<file path="config.mk">
export PLATFORM = ihp-sg13g2
export DESIGN_NAME = matrix_line_writer
export DESIGN_NICKNAME = d
export VERILOG_FILES = /design/src/rtl/matrix_line_writer.sv
export SDC_FILE = /design/constraint.sdc
export NUM_CORES = 2
export LEC_CHECK = 0
export ABC_AREA = 0
export BUFFER_PORTS_ARGS = -buffer_cell sg13g2_buf_2
export CORE_ASPECT_RATIO = 0.7
export CORE_UTILIZATION = 44
export DETAILED_ROUTE_END_ITERATION = 16
export HOLD_SLACK_MARGIN = 0.12
export PLACE_DENSITY = 0.64
export SLEW_MARGIN = 20
export SYNTH_ARGS = -nofsm -noshare
export SYNTH_HDL_FRONTEND = slang
export SYNTH_SLANG_ARGS = --single-unit
</file>
<file path="constraint.sdc">
create_clock -name clk -period 4 [get_ports clk]
set_input_delay 0 -clock clk [delete_from_list [all_inputs] [get_ports clk]]
set_output_delay 0 -clock clk [all_outputs]
set_load 0.05 [all_outputs]
</file>
<file path="src/rtl/matrix_line_writer.sv">
// Streams a captured LINES x LINE_W state snapshot to line memory, one line per
// accepted write, with ready/valid back-pressure and a one-cycle done pulse.
module matrix_line_writer #(
  parameter int LINES     = 64,
  parameter int LINE_W    = 25,
  parameter int ADDR_W    = 6,
  parameter int BASE_ADDR = 0
) (
  input  logic                     clk,
  input  logic                     rst,
  input  logic                     start,
  input  logic [LINES*LINE_W-1:0]  state_in,
  input  logic                     mem_ready,
  output logic                     mem_wr_en,
  output logic [ADDR_W-1:0]        mem_addr,
  output logic [LINE_W-1:0]        mem_line,
  output logic [ADDR_W:0]          line_cnt,
  output logic                     busy,
  output logic                     done
);

  typedef enum logic [1:0] {
    S_IDLE  = 2'd0,
    S_WRITE = 2'd1,
    S_DONE  = 2'd2
  } state_t;

  state_t              r_state;
  logic [LINE_W-1:0]   r_snap [LINES];
  logic [ADDR_W-1:0]   r_idx;
  logic                r_wr_en;
  logic [ADDR_W-1:0]   r_addr;
  logic [LINE_W-1:0]   r_line;
  logic [ADDR_W:0]     r_cnt;
  logic                r_busy;
  logic                r_done;

  logic [LINE_W-1:0]   w_lines [LINES];
  logic [ADDR_W-1:0]   w_next_idx;
  logic                w_last;

  for (genvar gi = 0; gi < LINES; gi++) begin : g_unpack
    assign w_lines[gi] = state_in[gi*LINE_W +: LINE_W];
  end

  assign w_next_idx = r_idx + ADDR_W'(1);
  assign w_last     = (r_idx == ADDR_W'(LINES - 1));

  // Address/data for the next line are preloaded on each accept so that the
  // outputs never depend combinationally on mem_ready.
  always_ff @(posedge clk or negedge rst) begin
    if (!rst) begin
      r_state <= S_IDLE;
      r_idx   <= '0;
      r_wr_en <= 1'b0;
      r_addr  <= '0;
      r_line  <= '0;
      r_cnt   <= '0;
      r_busy  <= 1'b0;
      r_done  <= 1'b0;
      for (int i = 0; i < LINES; i++) r_snap[i] <= '0;
    end else begin
      case (r_state)
        S_IDLE: begin
          r_done <= 1'b0;
          if (start) begin
            for (int i = 0; i < LINES; i++) r_snap[i] <= w_lines[i];
            r_idx   <= '0;
            r_cnt   <= '0;
            r_busy  <= 1'b1;
            r_wr_en <= 1'b1;
            r_addr  <= ADDR_W'(BASE_ADDR);
            r_line  <= w_lines[0];
            r_state <= S_WRITE;
          end
        end
        S_WRITE: begin
          if (mem_ready) begin
            r_cnt <= r_cnt + (ADDR_W+1)'(1);
            if (w_last) begin
              r_wr_en <= 1'b0;
              r_done  <= 1'b1;
              r_state <= S_DONE;
            end else begin
              r_idx  <= w_next_idx;
              r_addr <= ADDR_W'(BASE_ADDR) + w_next_idx;
              r_line <= r_snap[w_next_idx];
            end
          end
        end
        S_DONE: begin
          r_done  <= 1'b0;
          r_busy  <= 1'b0;
          r_state <= S_IDLE;
        end
        default: r_state <= S_IDLE;
      endcase
    end
  end

  assign mem_wr_en = r_wr_en;
  assign mem_addr  = r_addr;
  assign mem_line  = r_line;
  assign line_cnt  = r_cnt;
  assign busy      = r_busy;
  assign done      = r_done;

endmodule
</file>
<file path="ihp-sg13g2_excerpts/config.mk">
# Excerpt of ihp-sg13g2/config.mk
# The design's config.mk overrides what is set with ?=.
export DONT_USE_CELLS += \
sg13g2_lgcp_1 \
sg13g2_sighold \
sg13g2_slgcp_1 \
sg13g2_dfrbp_2
export IO_PLACER_V ?= Metal2
export IO_PLACER_H ?= Metal3
export CORE_MARGIN ?= 17.5
export PLACE_DENSITY ?= 0.65
export MIN_ROUTING_LAYER    ?= Metal2
export MAX_ROUTING_LAYER    ?= Metal5
</file>
<file path="ihp-sg13g2_excerpts/tech.lef">
# Excerpt of ihp-sg13g2/lef/sg13g2_tech.lef
LAYER Metal1
  TYPE ROUTING ;
  DIRECTION HORIZONTAL ;
  PITCH 0.42 ;
  WIDTH 0.16 ;
END Metal1
LAYER Metal2
  TYPE ROUTING ;
  DIRECTION VERTICAL ;
  PITCH 0.48 ;
  WIDTH 0.20 ;
END Metal2
LAYER Metal3
  TYPE ROUTING ;
  DIRECTION HORIZONTAL ;
  PITCH 0.42 ;
  WIDTH 0.20 ;
END Metal3
LAYER Metal4
  TYPE ROUTING ;
  DIRECTION VERTICAL ;
  PITCH 0.48 ;
  WIDTH 0.20 ;
END Metal4
LAYER Metal5
  TYPE ROUTING ;
  DIRECTION HORIZONTAL ;
  PITCH 0.42 ;
  WIDTH 0.20 ;
END Metal5
# Excerpt of ihp-sg13g2/lef/sg13g2_stdcell.lef
SITE CoreSite
  CLASS CORE ;
  SIZE 0.48 BY 3.78 ;
END CoreSite
</file>
<file path="ihp-sg13g2_excerpts/setRC.tcl">
# Excerpt of ihp-sg13g2/setRC.tcl
# Resistance in kohm and capacitance in pF, per um of wire. Final timing uses extracted values instead.
set_layer_rc -layer Metal2 -resistance 2.53519E-03 -capacitance 1.69121E-04
set_layer_rc -layer Metal3 -resistance 1.54329E-03 -capacitance 1.82832E-04
set_layer_rc -layer Metal4 -resistance 6.31424E-04 -capacitance 1.66454E-04
set_layer_rc -layer Metal5 -resistance 6.84051E-04 -capacitance 8.57431E-05
set_wire_rc -signal -resistance 2.07259E-03 -capacitance 1.73072E-04
set_wire_rc -clock -resistance 2.48603E-03 -capacitance 1.44812E-04
</file>
<file path="ihp-sg13g2_excerpts/cells.lib">
/* Excerpt of the cell library that the flow read, with its values unchanged. Cells: for some kinds
   of gate, the type with the most total area after synthesis. Some cells of the worst setup path
   after synthesis are included. Some of that path's arcs have their delay table, in full. Of an
   arc's conditions, only those that set its delay on the path are kept. Further tables are
   examples, with their first few index points only. Everything else is left out. */
/* ihp-sg13g2/lib/sg13g2_stdcell_typ_1p20V_25C.lib */
library (sg13g2_stdcell_typ_1p20V_25C) {
  delay_model : table_lookup;
  capacitive_load_unit (1,pf);
  leakage_power_unit : "1pW";
  time_unit : "1ns";
  voltage_unit : "1V";
  nom_temperature : 25;
  nom_voltage : 1.2;
  operating_conditions (sg13g2_stdcell_typ_1p20V_25C) {
    process : 1;
    temperature : 25;
    voltage : 1.2;
  }
  power_lut_template (POWER_7x7ds1) {
    variable_1 : input_transition_time;
    variable_2 : total_output_net_capacitance;
  }
  lu_table_template (TIMING_DELAY_7x7ds1) {
    variable_1 : input_net_transition;
    variable_2 : total_output_net_capacitance;
  }
  power_lut_template (passive_POWER_7x1ds1) {
    variable_1 : input_transition_time;
  }
  cell (sg13g2_a221oi_1) {
    area : 14.5152;
    pin (Y) {
      direction : "output";
      function : "!((A1*A2)+(B1*B2)+C1)";
      max_capacitance : 0.3;
      timing () {
        related_pin : "B1";
        timing_sense : negative_unate;
        timing_type : combinational;
        when : "(A1 * !A2 * B2 * !C1)";
        cell_rise (TIMING_DELAY_7x7ds1) {
          index_1 ("0.0186, 0.0966, 0.174, 0.3294, 0.6408, 1.263, 2.5074");
          index_2 ("0.001, 0.0234, 0.039, 0.0648, 0.108, 0.18, 0.3");
          values ( \
            "0.0954356, 0.296232, 0.433787, 0.660945, 1.04095, 1.67418, 2.72955", \
            "0.122105, 0.32595, 0.464102, 0.691878, 1.0722, 1.70558, 2.76193", \
            "0.141586, 0.351917, 0.490416, 0.718543, 1.0994, 1.73289, 2.78956", \
            "0.169938, 0.40228, 0.54362, 0.772564, 1.15366, 1.78748, 2.84372", \
            "0.207464, 0.48954, 0.64349, 0.881386, 1.26593, 1.90095, 2.95675", \
            "0.254606, 0.618826, 0.801697, 1.06937, 1.4767, 2.12261, 3.17955", \
            "0.323366, 0.80188, 1.03714, 1.36095, 1.83484, 2.5348, 3.6255" \
          );
        }
      }
    }
    pin (A1) {
      direction : "input";
      capacitance : 0.00296655;
      rise_capacitance : 0.00294125;
      fall_capacitance : 0.00299185;
    }
    pin (A2) {
      direction : "input";
      capacitance : 0.00300247;
      rise_capacitance : 0.00305076;
      fall_capacitance : 0.00295419;
    }
    pin (B1) {
      direction : "input";
      capacitance : 0.00292453;
      rise_capacitance : 0.00291621;
      fall_capacitance : 0.00293285;
    }
    pin (B2) {
      direction : "input";
      capacitance : 0.00302059;
      rise_capacitance : 0.00308525;
      fall_capacitance : 0.00295594;
    }
    pin (C1) {
      direction : "input";
      capacitance : 0.0028559;
      rise_capacitance : 0.00293337;
      fall_capacitance : 0.00277843;
    }
  }
  cell (sg13g2_a22oi_1) {
    area : 10.8486;
    cell_leakage_power : 138.865;
    pin (Y) {
      direction : "output";
      function : "!((A1*A2)+(B1*B2))";
      max_capacitance : 0.3;
    }
    pin (A1) {
      direction : "input";
      capacitance : 0.00310361;
      rise_capacitance : 0.00308057;
      fall_capacitance : 0.00312665;
    }
    pin (A2) {
      direction : "input";
      capacitance : 0.00309569;
      rise_capacitance : 0.00314706;
      fall_capacitance : 0.00304433;
    }
    pin (B1) {
      direction : "input";
      capacitance : 0.00303787;
      rise_capacitance : 0.00317505;
      fall_capacitance : 0.0029007;
    }
    pin (B2) {
      direction : "input";
      capacitance : 0.00301539;
      rise_capacitance : 0.00307879;
      fall_capacitance : 0.002952;
    }
  }
  cell (sg13g2_buf_16) {
    area : 45.36;
    pin (X) {
      direction : "output";
      function : "A";
      max_capacitance : 4.8;
      timing () {
        related_pin : "A";
        timing_sense : positive_unate;
        timing_type : combinational;
        cell_rise (TIMING_DELAY_7x7ds1) {
          index_1 ("0.0186, 0.0966, 0.174, 0.3294, 0.6408, 1.263, 2.5074");
          index_2 ("0.001, 0.3744, 0.624, 1.0368, 1.728, 2.88, 4.8");
          values ( \
            "0.0559696, 0.129942, 0.174003, 0.246122, 0.366899, 0.567565, 0.901839", \
            "0.09361, 0.168776, 0.212744, 0.284899, 0.405533, 0.606663, 0.940961", \
            "0.118026, 0.195208, 0.238981, 0.311206, 0.431669, 0.632459, 0.966917", \
            "0.153532, 0.234971, 0.278392, 0.350112, 0.470125, 0.670778, 1.00496", \
            "0.20233, 0.294003, 0.336776, 0.408536, 0.527923, 0.72739, 1.06152", \
            "0.267844, 0.375442, 0.419163, 0.490642, 0.60992, 0.808407, 1.14129", \
            "0.357741, 0.487835, 0.534002, 0.609052, 0.728364, 0.926306, 1.25873" \
          );
        }
      }
    }
    pin (A) {
      direction : "input";
      capacitance : 0.0170499;
      rise_capacitance : 0.0173358;
      fall_capacitance : 0.016764;
    }
  }
  cell (sg13g2_buf_2) {
    area : 9.072;
    cell_leakage_power : 181.545;
    pin (X) {
      direction : "output";
      function : "A";
      max_capacitance : 0.6;
    }
    pin (A) {
      direction : "input";
      capacitance : 0.00261926;
      rise_capacitance : 0.002663;
      fall_capacitance : 0.00257552;
    }
  }
  cell (sg13g2_dfrbpq_1) {
    area : 48.9888;
    cell_leakage_power : 510.516;
    pin (Q) {
      direction : "output";
      function : "IQ";
      max_capacitance : 0.3;
      timing () {
        related_pin : "CLK";
        timing_sense : non_unate;
        timing_type : rising_edge;
        cell_rise (TIMING_DELAY_7x7ds1) {
          index_1 ("0.0186, 0.0966, 0.174, 0.3294, 0.6408, 1.263, 2.5074");
          index_2 ("0.001, 0.0234, 0.039, 0.0648, 0.108, 0.18, 0.3");
          values ( \
            "0.156312, 0.221556, 0.264872, 0.336742, 0.456284, 0.655461, 0.98727", \
            "0.193883, 0.259702, 0.303134, 0.374646, 0.494267, 0.693571, 1.02603", \
            "0.219552, 0.28525, 0.328671, 0.400172, 0.519756, 0.718981, 1.05283", \
            "0.258003, 0.323679, 0.367198, 0.438686, 0.558207, 0.75734, 1.0894", \
            "0.313349, 0.378983, 0.422406, 0.494019, 0.613563, 0.812697, 1.14462", \
            "0.389671, 0.455303, 0.498808, 0.570266, 0.689911, 0.889149, 1.22102", \
            "0.492522, 0.55849, 0.601935, 0.673454, 0.793027, 0.992345, 1.32417" \
          );
        }
      }
    }
    pin (CLK) {
      direction : "input";
      capacitance : 0.00276968;
      rise_capacitance : 0.00296935;
      fall_capacitance : 0.00253673;
      internal_power () {
        rise_power (passive_POWER_7x1ds1) {
          index_1 ("0.0186, 0.0966");
          values ( \
            "0.0110468, 0.0106605" \
          );
        }
      }
    }
    pin (D) {
      direction : "input";
      capacitance : 0.00141962;
      rise_capacitance : 0.00140953;
      fall_capacitance : 0.00142972;
    }
    pin (RESET_B) {
      direction : "input";
      capacitance : 0.00508666;
      rise_capacitance : 0.00509659;
      fall_capacitance : 0.00507838;
    }
    ff (IQ,IQN) {
      clear : "RESET_B'";
      clocked_on : "CLK";
      next_state : "D";
    }
  }
  cell (sg13g2_mux2_1) {
    area : 18.144;
    cell_leakage_power : 246.339;
    pin (X) {
      direction : "output";
      function : "(!S*A0)+(S*A1)";
      max_capacitance : 0.3;
      internal_power () {
        related_pin : "S";
        rise_power (POWER_7x7ds1) {
          index_1 ("0.0186, 0.0966");
          index_2 ("0.001, 0.0234");
          values ( \
            "0.00907677, 0.00945737", \
            "0.00898543, 0.00934673" \
          );
        }
      }
    }
    pin (A0) {
      direction : "input";
      capacitance : 0.00278055;
      rise_capacitance : 0.00282301;
      fall_capacitance : 0.00273808;
    }
    pin (A1) {
      direction : "input";
      capacitance : 0.00288461;
      rise_capacitance : 0.0029269;
      fall_capacitance : 0.00284232;
    }
    pin (S) {
      direction : "input";
      capacitance : 0.00505031;
      rise_capacitance : 0.00509659;
      fall_capacitance : 0.00500403;
    }
  }
  cell (sg13g2_o21ai_1) {
    area : 9.072;
    cell_leakage_power : 126.64;
    pin (Y) {
      direction : "output";
      function : "!((A1+A2)*B1)";
      max_capacitance : 0.3;
    }
    pin (A1) {
      direction : "input";
      capacitance : 0.00337155;
      rise_capacitance : 0.00346418;
      fall_capacitance : 0.00327892;
    }
    pin (A2) {
      direction : "input";
      capacitance : 0.0033406;
      rise_capacitance : 0.00352754;
      fall_capacitance : 0.00315366;
    }
    pin (B1) {
      direction : "input";
      capacitance : 0.00320963;
      rise_capacitance : 0.00329962;
      fall_capacitance : 0.00311964;
    }
  }
}
</file>
After elaboration in Yosys (flattened, before gate mapping):

Index checks and enable logic that the tools add are counted.

* add/sub/neg operators: 2
* magnitude comparators: 1
* equality and inequality tests: 7
* muxes and demuxes: 26
* bitwise logic cells: 1
* reductions and logical operators: 12

Operators with widths (count)
* $bmux 25 s6: 1
* $mux 25: 5
* $pmux 25 s2: 1
* $mux 6: 3
* $mux 7: 2
* $pmux 7 s2: 1
* $pmux 6 s2: 1
* $reduce_and 3->1: 3
* $ne 2x2->1 const B: 4
* $reduce_and 4->1: 2
* $add 7x1->7 const B: 1
* $ge 7x7->1 const B: 1
* $not 6->7: 1
* $add 6x1->6 const B: 1
* $eq 6x6->1 const B: 1
* $mux 2: 3
* $pmux 1 s2: 3
* $reduce_bool 2->1: 3
* $mux 1: 5
* $pmux 2 s2: 1
* $reduce_and 2->1: 2
* $eq 2x1->1 const B: 1
* $eq 2x2->1 const B: 1
* $logic_not 2->1: 1
* $reduce_or 2->1: 1

* register bits after elaboration: 1643
* input port bits: 1604
* word-level logic and storage cells: 120

Depth between registers and ports, before layout:

* depth after elaboration: 8
* mapped depth: 13
* mapped depth without buffers: 7

Worst setup path after synthesis:

Ideal clock, no wire load.

* kind: register to register
* start point: register mem_addr[0] (netlist name)
* end point: register r_line[12] (netlist: mem_line[12])
* library setup time: 124 ps
* arrival: 1524 ps
* path slack: 2352 ps
* cell stages (with the launch flop): 9
* buffers on the path: 3
* period minus slack after synthesis: 1648 ps
* cells stage by stage: dfrbpq_1 -> buf_16 -> buf_8 -> buf_2 -> mux4_1 -> mux4_1 -> mux2_1 -> a221oi_1 -> nor3_1

RTL lines
* to (signal assigned): RTL line 73 `r_line <= w_lines[0];`
* to (signal assigned): RTL line 87 `r_line <= r_snap[w_next_idx];`
* to (decl): RTL line 33 `logic [LINE_W-1:0] r_line;`

The excerpt's cells in the synthesized netlist:

Instances and area
* dfrbpq_1: count 1643, area of all instances 80488.6 µm²
* mux2_1: count 1840, area of all instances 33385.0 µm²
* buf_2: count 270, area of all instances 2449.4 µm²
* o21ai_1: count 233, area of all instances 2113.8 µm²
* a22oi_1: count 168, area of all instances 1822.6 µm²
* a221oi_1: count 95, area of all instances 1378.9 µm²
* buf_16: count 2, area of all instances 90.7 µm²
* other types (30): count 993, area of all instances 16979.2 µm²
* total: count 5244, area of all instances 138708.2 µm²

Slew, load and delay along the worst setup path after synthesis:

Ideal clock, no wire load.

* kind: register to register
* launch clock arrival: 0.0000 ns

Arcs
* dfrbpq_1: timing arc CLK -> Q, edges rise -> rise, input transition 0.0000 ns, output load 0.0673 pF, arc delay 0.3347 ns, arrival at the output 0.3347 ns
* buf_16: timing arc A -> X, edges rise -> rise, input transition 0.2792 ns, output load 0.0432 pF, arc delay 0.1511 ns, arrival at the output 0.4858 ns
* buf_8: timing arc A -> X, edges rise -> rise, input transition 0.0367 ns, output load 0.0554 pF, arc delay 0.0860 ns, arrival at the output 0.5718 ns
* buf_2: timing arc A -> X, edges rise -> rise, input transition 0.0413 ns, output load 0.0983 pF, arc delay 0.2095 ns, arrival at the output 0.7813 ns
* mux4_1: timing arc S0 -> X, edges rise -> fall, input transition 0.2082 ns, output load 0.0027 pF, arc delay 0.2741 ns, arrival at the output 1.0554 ns
* mux4_1: timing arc A0 -> X, edges fall -> fall, input transition 0.0404 ns, output load 0.0028 pF, arc delay 0.1755 ns, arrival at the output 1.2310 ns
* mux2_1: timing arc A1 -> X, edges fall -> fall, input transition 0.0380 ns, output load 0.0029 pF, arc delay 0.1114 ns, arrival at the output 1.3424 ns
* a221oi_1: timing arc B1 -> Y, edges fall -> rise, input transition 0.0354 ns, output load 0.0030 pF, arc delay 0.1189 ns, arrival at the output 1.4613 ns
* nor3_1: timing arc A -> Y, edges rise -> fall, input transition 0.1076 ns, output load 0.0014 pF, arc delay 0.0630 ns, arrival at the output 1.5242 ns

* arrival: 1.5242 ns
* data required time: 3.8758 ns
* path slack: 2.3515 ns

==> results.toml <==
[power]
p_leak_nw = 8480
switching_power_mw = 18.8
p_clk_frac = 0.227
internal-power_mw = 49.4
p_comb_frac = 0.289
pwr-share-seq = 0.484
powerDensity_nw_per_um2 = 311
total_power_mw = 68.2
irDropWorstVdd_uv = 11600
switching_share = 0.275

[status]
violations = "max-fanout violations"
status = "complete, but fails checks"

[detailed_routing]
drc = 0
dr_wl_metal3_mm = 255
ant_nets = 0
drtPass1Iterations = 5
totalWireLength_mm = 613
top_layer = "Metal5"
drtIter0Drc = 9353
metal2_length_mm = 286
routed-wl-metal4_mm = 67.6
vias_per_cell = 7.24
num_vias = 78400
wire_per_inst_um = 56.6

[sta]
drv_fanout = 1
setup_viol = 0
min_period_ns = 3.28
hold_viol = 0
max_freq_mhz = 305
rsz0062_at_grt = "false"
final.period_utilization = 0.820
finClkSkew_ns = 0.0153
tns_ns = 0
relSlewSlack = 0.536
worstMarginPinSlew_ns = 1.16
final_max_slew_viol_count = 0

[global_route]
grt_pass1_vias = 66800
grt.total_usage = 0.181
grt-ovfl-total = 0
antenna_found_initial = 50
grt_max_degree = 17
grt_pass1_wl_mm = 691

[floorplan]
die_w_um = 706
die-area_um2 = 356000
rows = 123
start_util = 0.445
pin_count = 1645
nWellTaps = 0
fp.coreArea_um2 = 312000
die_h_um = 505

[clock_tree]
cts_tree = "done"
root_buffer = "buf_16"
cts_buffer_depth = 4
h-tree-depth = 5
clk_pin_slew_ns = 0.03
cts_buffers = 255
cts.sinks = 1643
cts_resized = 0
clock_latency_ns = 0.46

[flow_run]
cap_violations = 0

[critical_path]
required_ns = 4.31
critical_path_class = "reg2reg"
crit_path_end_kind = "flop"
crit_fanout = 8
crit_arrival_ns = 3.59
crit_path_start_kind = "flop"

[synth]
seq_area_frac_synth = 0.580
netlist_instances = 5244
yosysUniqueCellTypes = 37
ys_warn_count = 1
synth_nets = 6848
avgSynthCellArea_um2 = 26.5
netlist_area_um2 = 139000
ys_seq_elements = 1643

[cells_and_area]
layout_commonest_cell = "dlygate4sd3_1"
drive_above_1_share = 0.184
syn_to_final_growth_pct = 58.1
multi_input_area_um2 = 52600
final_cell_mix = "dlygate4sd3_1, mux2_1, buf_2"
seq_area_um2 = 80500
nets = 12400
n_fill_cell = 11500

[placement]
io_buffers = 1644
place_congestion = 0.632
hpwlAfterDp_mm = 404

[min_path]
worstHoldPathType = "in2reg"
## final timing paths
check,from,end,slack [ns],cells past startpoint
min,state_in[1417],r_snap[192],0.20,3
max reg2reg,mem_addr[1],mem_line[6],0.72,12
max,mem_addr[1],mem_line[6],0.72,12
max in group asynchronous,rst,r_snap[1031],2.03,8
min in group asynchronous,rst,r_snap[1229],0.49,3
min reg2reg,busy,busy,0.29,2
## state kept, by name, indices dropped and copies added (netlist names)
signal and count:
done 1, mem_wr_en 1, mem_line 25, busy 1, r_state 2, line_cnt 7
r_snap 1600, mem_addr 6
## cell families after synthesis
logic type | synth area share
multiplexers | 0.304
flip-flops | 0.580
AO/OA/AOI/OAI | 0.0500
buffers and inverters | 0.0407
XOR/XNOR | 0.00147
AND/OR/NAND/NOR | 0.0235
## power groups by stage
stage                     registers (mW)  clock network (mW)  logic [mW]
after floorplan                     31.7                   0        10.6
after global placement              32.5                   0        16.5
after detailed placement            32.5                   0        16.5
after CTS                           32.4                14.9        17.5
after global routing                33.3                15.8        20.4
final                               33.0                15.5        19.7
## layer usage
layer	GRT usage	vias up
Metal1	-	32300
Metal2	0.416	39800
Metal3	0.301	6131
Metal4	0.0124	266
Metal5	0.00434	-
## worst max-delay path: stages, from the launching register on
cell and delay (ns):
dfrbpq_1 0.33, buf_2 0.23, buf_1 0.20, buf_1 0.27
buf_1 0.34, buf_1 0.31, buf_1 0.34, mux4_1 0.26
mux2_1 0.18, nor2_1 0.10, nor4_2 0.27, a22oi_1 0.13
a221oi_1 0.16
## cells in the mapped netlist
cell	count	area share
nand2_2	4	0.00031
nor4_2	1	0.00016
buf_8	74	0.013
or3_1	1	0.000092
or2_1	11	0.00072
a22oi_1	168	0.013
buf_2	270	0.018
and3_2	1	0.000092
nor4_1	11	0.00086
mux2_1	1840	0.24
nor2b_1	34	0.0022
xor2_1	5	0.00052
buf_16	2	0.00065
o21ai_1	233	0.015
and3_1	1	0.000092
buf_1	23	0.0012
nor2_2	3	0.00024
nor2_1	108	0.0057
a221oi_1	95	0.0099
and2_1	16	0.0010
nand2_1	87	0.0046
and4_1	4	0.00042
nor3_2	5	0.00059
nor3_1	45	0.0029
nand3b_1	2	0.00018
a21oi_1	164	0.011
nand4_1	5	0.00039
inv_1	16	0.00063
buf_4	74	0.0077
inv_2	2	0.00010
dfrbpq_1	1643	0.58
nand2b_1	30	0.0020
mux4_1	231	0.063
nand3_1	15	0.00098
a21o_1	10	0.00092
xnor2_1	9	0.00094
inv_4	1	0.000078
## through the flow
stage | area [µm²] | hold WS, ns | instances | utilization | setup WS (ns)
detailed placement | 155000 | 0.190 | 7344 | 0.497 | 0.740
global placement | 155000 | 0.189 | 7344 | 0.497 | 0.840
global route | 219000 | 0.0793 | 10800 | 0.703 | 0.557
CTS | 192000 | -0.392 | 9138 | 0.616 | 0.732
finish | 219000 | 0.202 | 10800 | 0.704 | 0.721
floorplan | 139000 | 0.0970 | 5244 | - | 2.35
## what timing repair did
action	in CTS	in global routing
setup buffers	0	0
hold endpoints to repair	1653	884
hold buffers	1524	1665
## layout make-up
class	count	area share
Clock buffer	270	0.0558
Multi-Input combinational cell	3139	0.240
Timing Repair Buffer	5732	0.336
Sequential cell	1643	0.367
Inverter	19	0.000513
Antenna cell	31	0.000769
No activity file was read; power rests on OpenSTA's default activity.
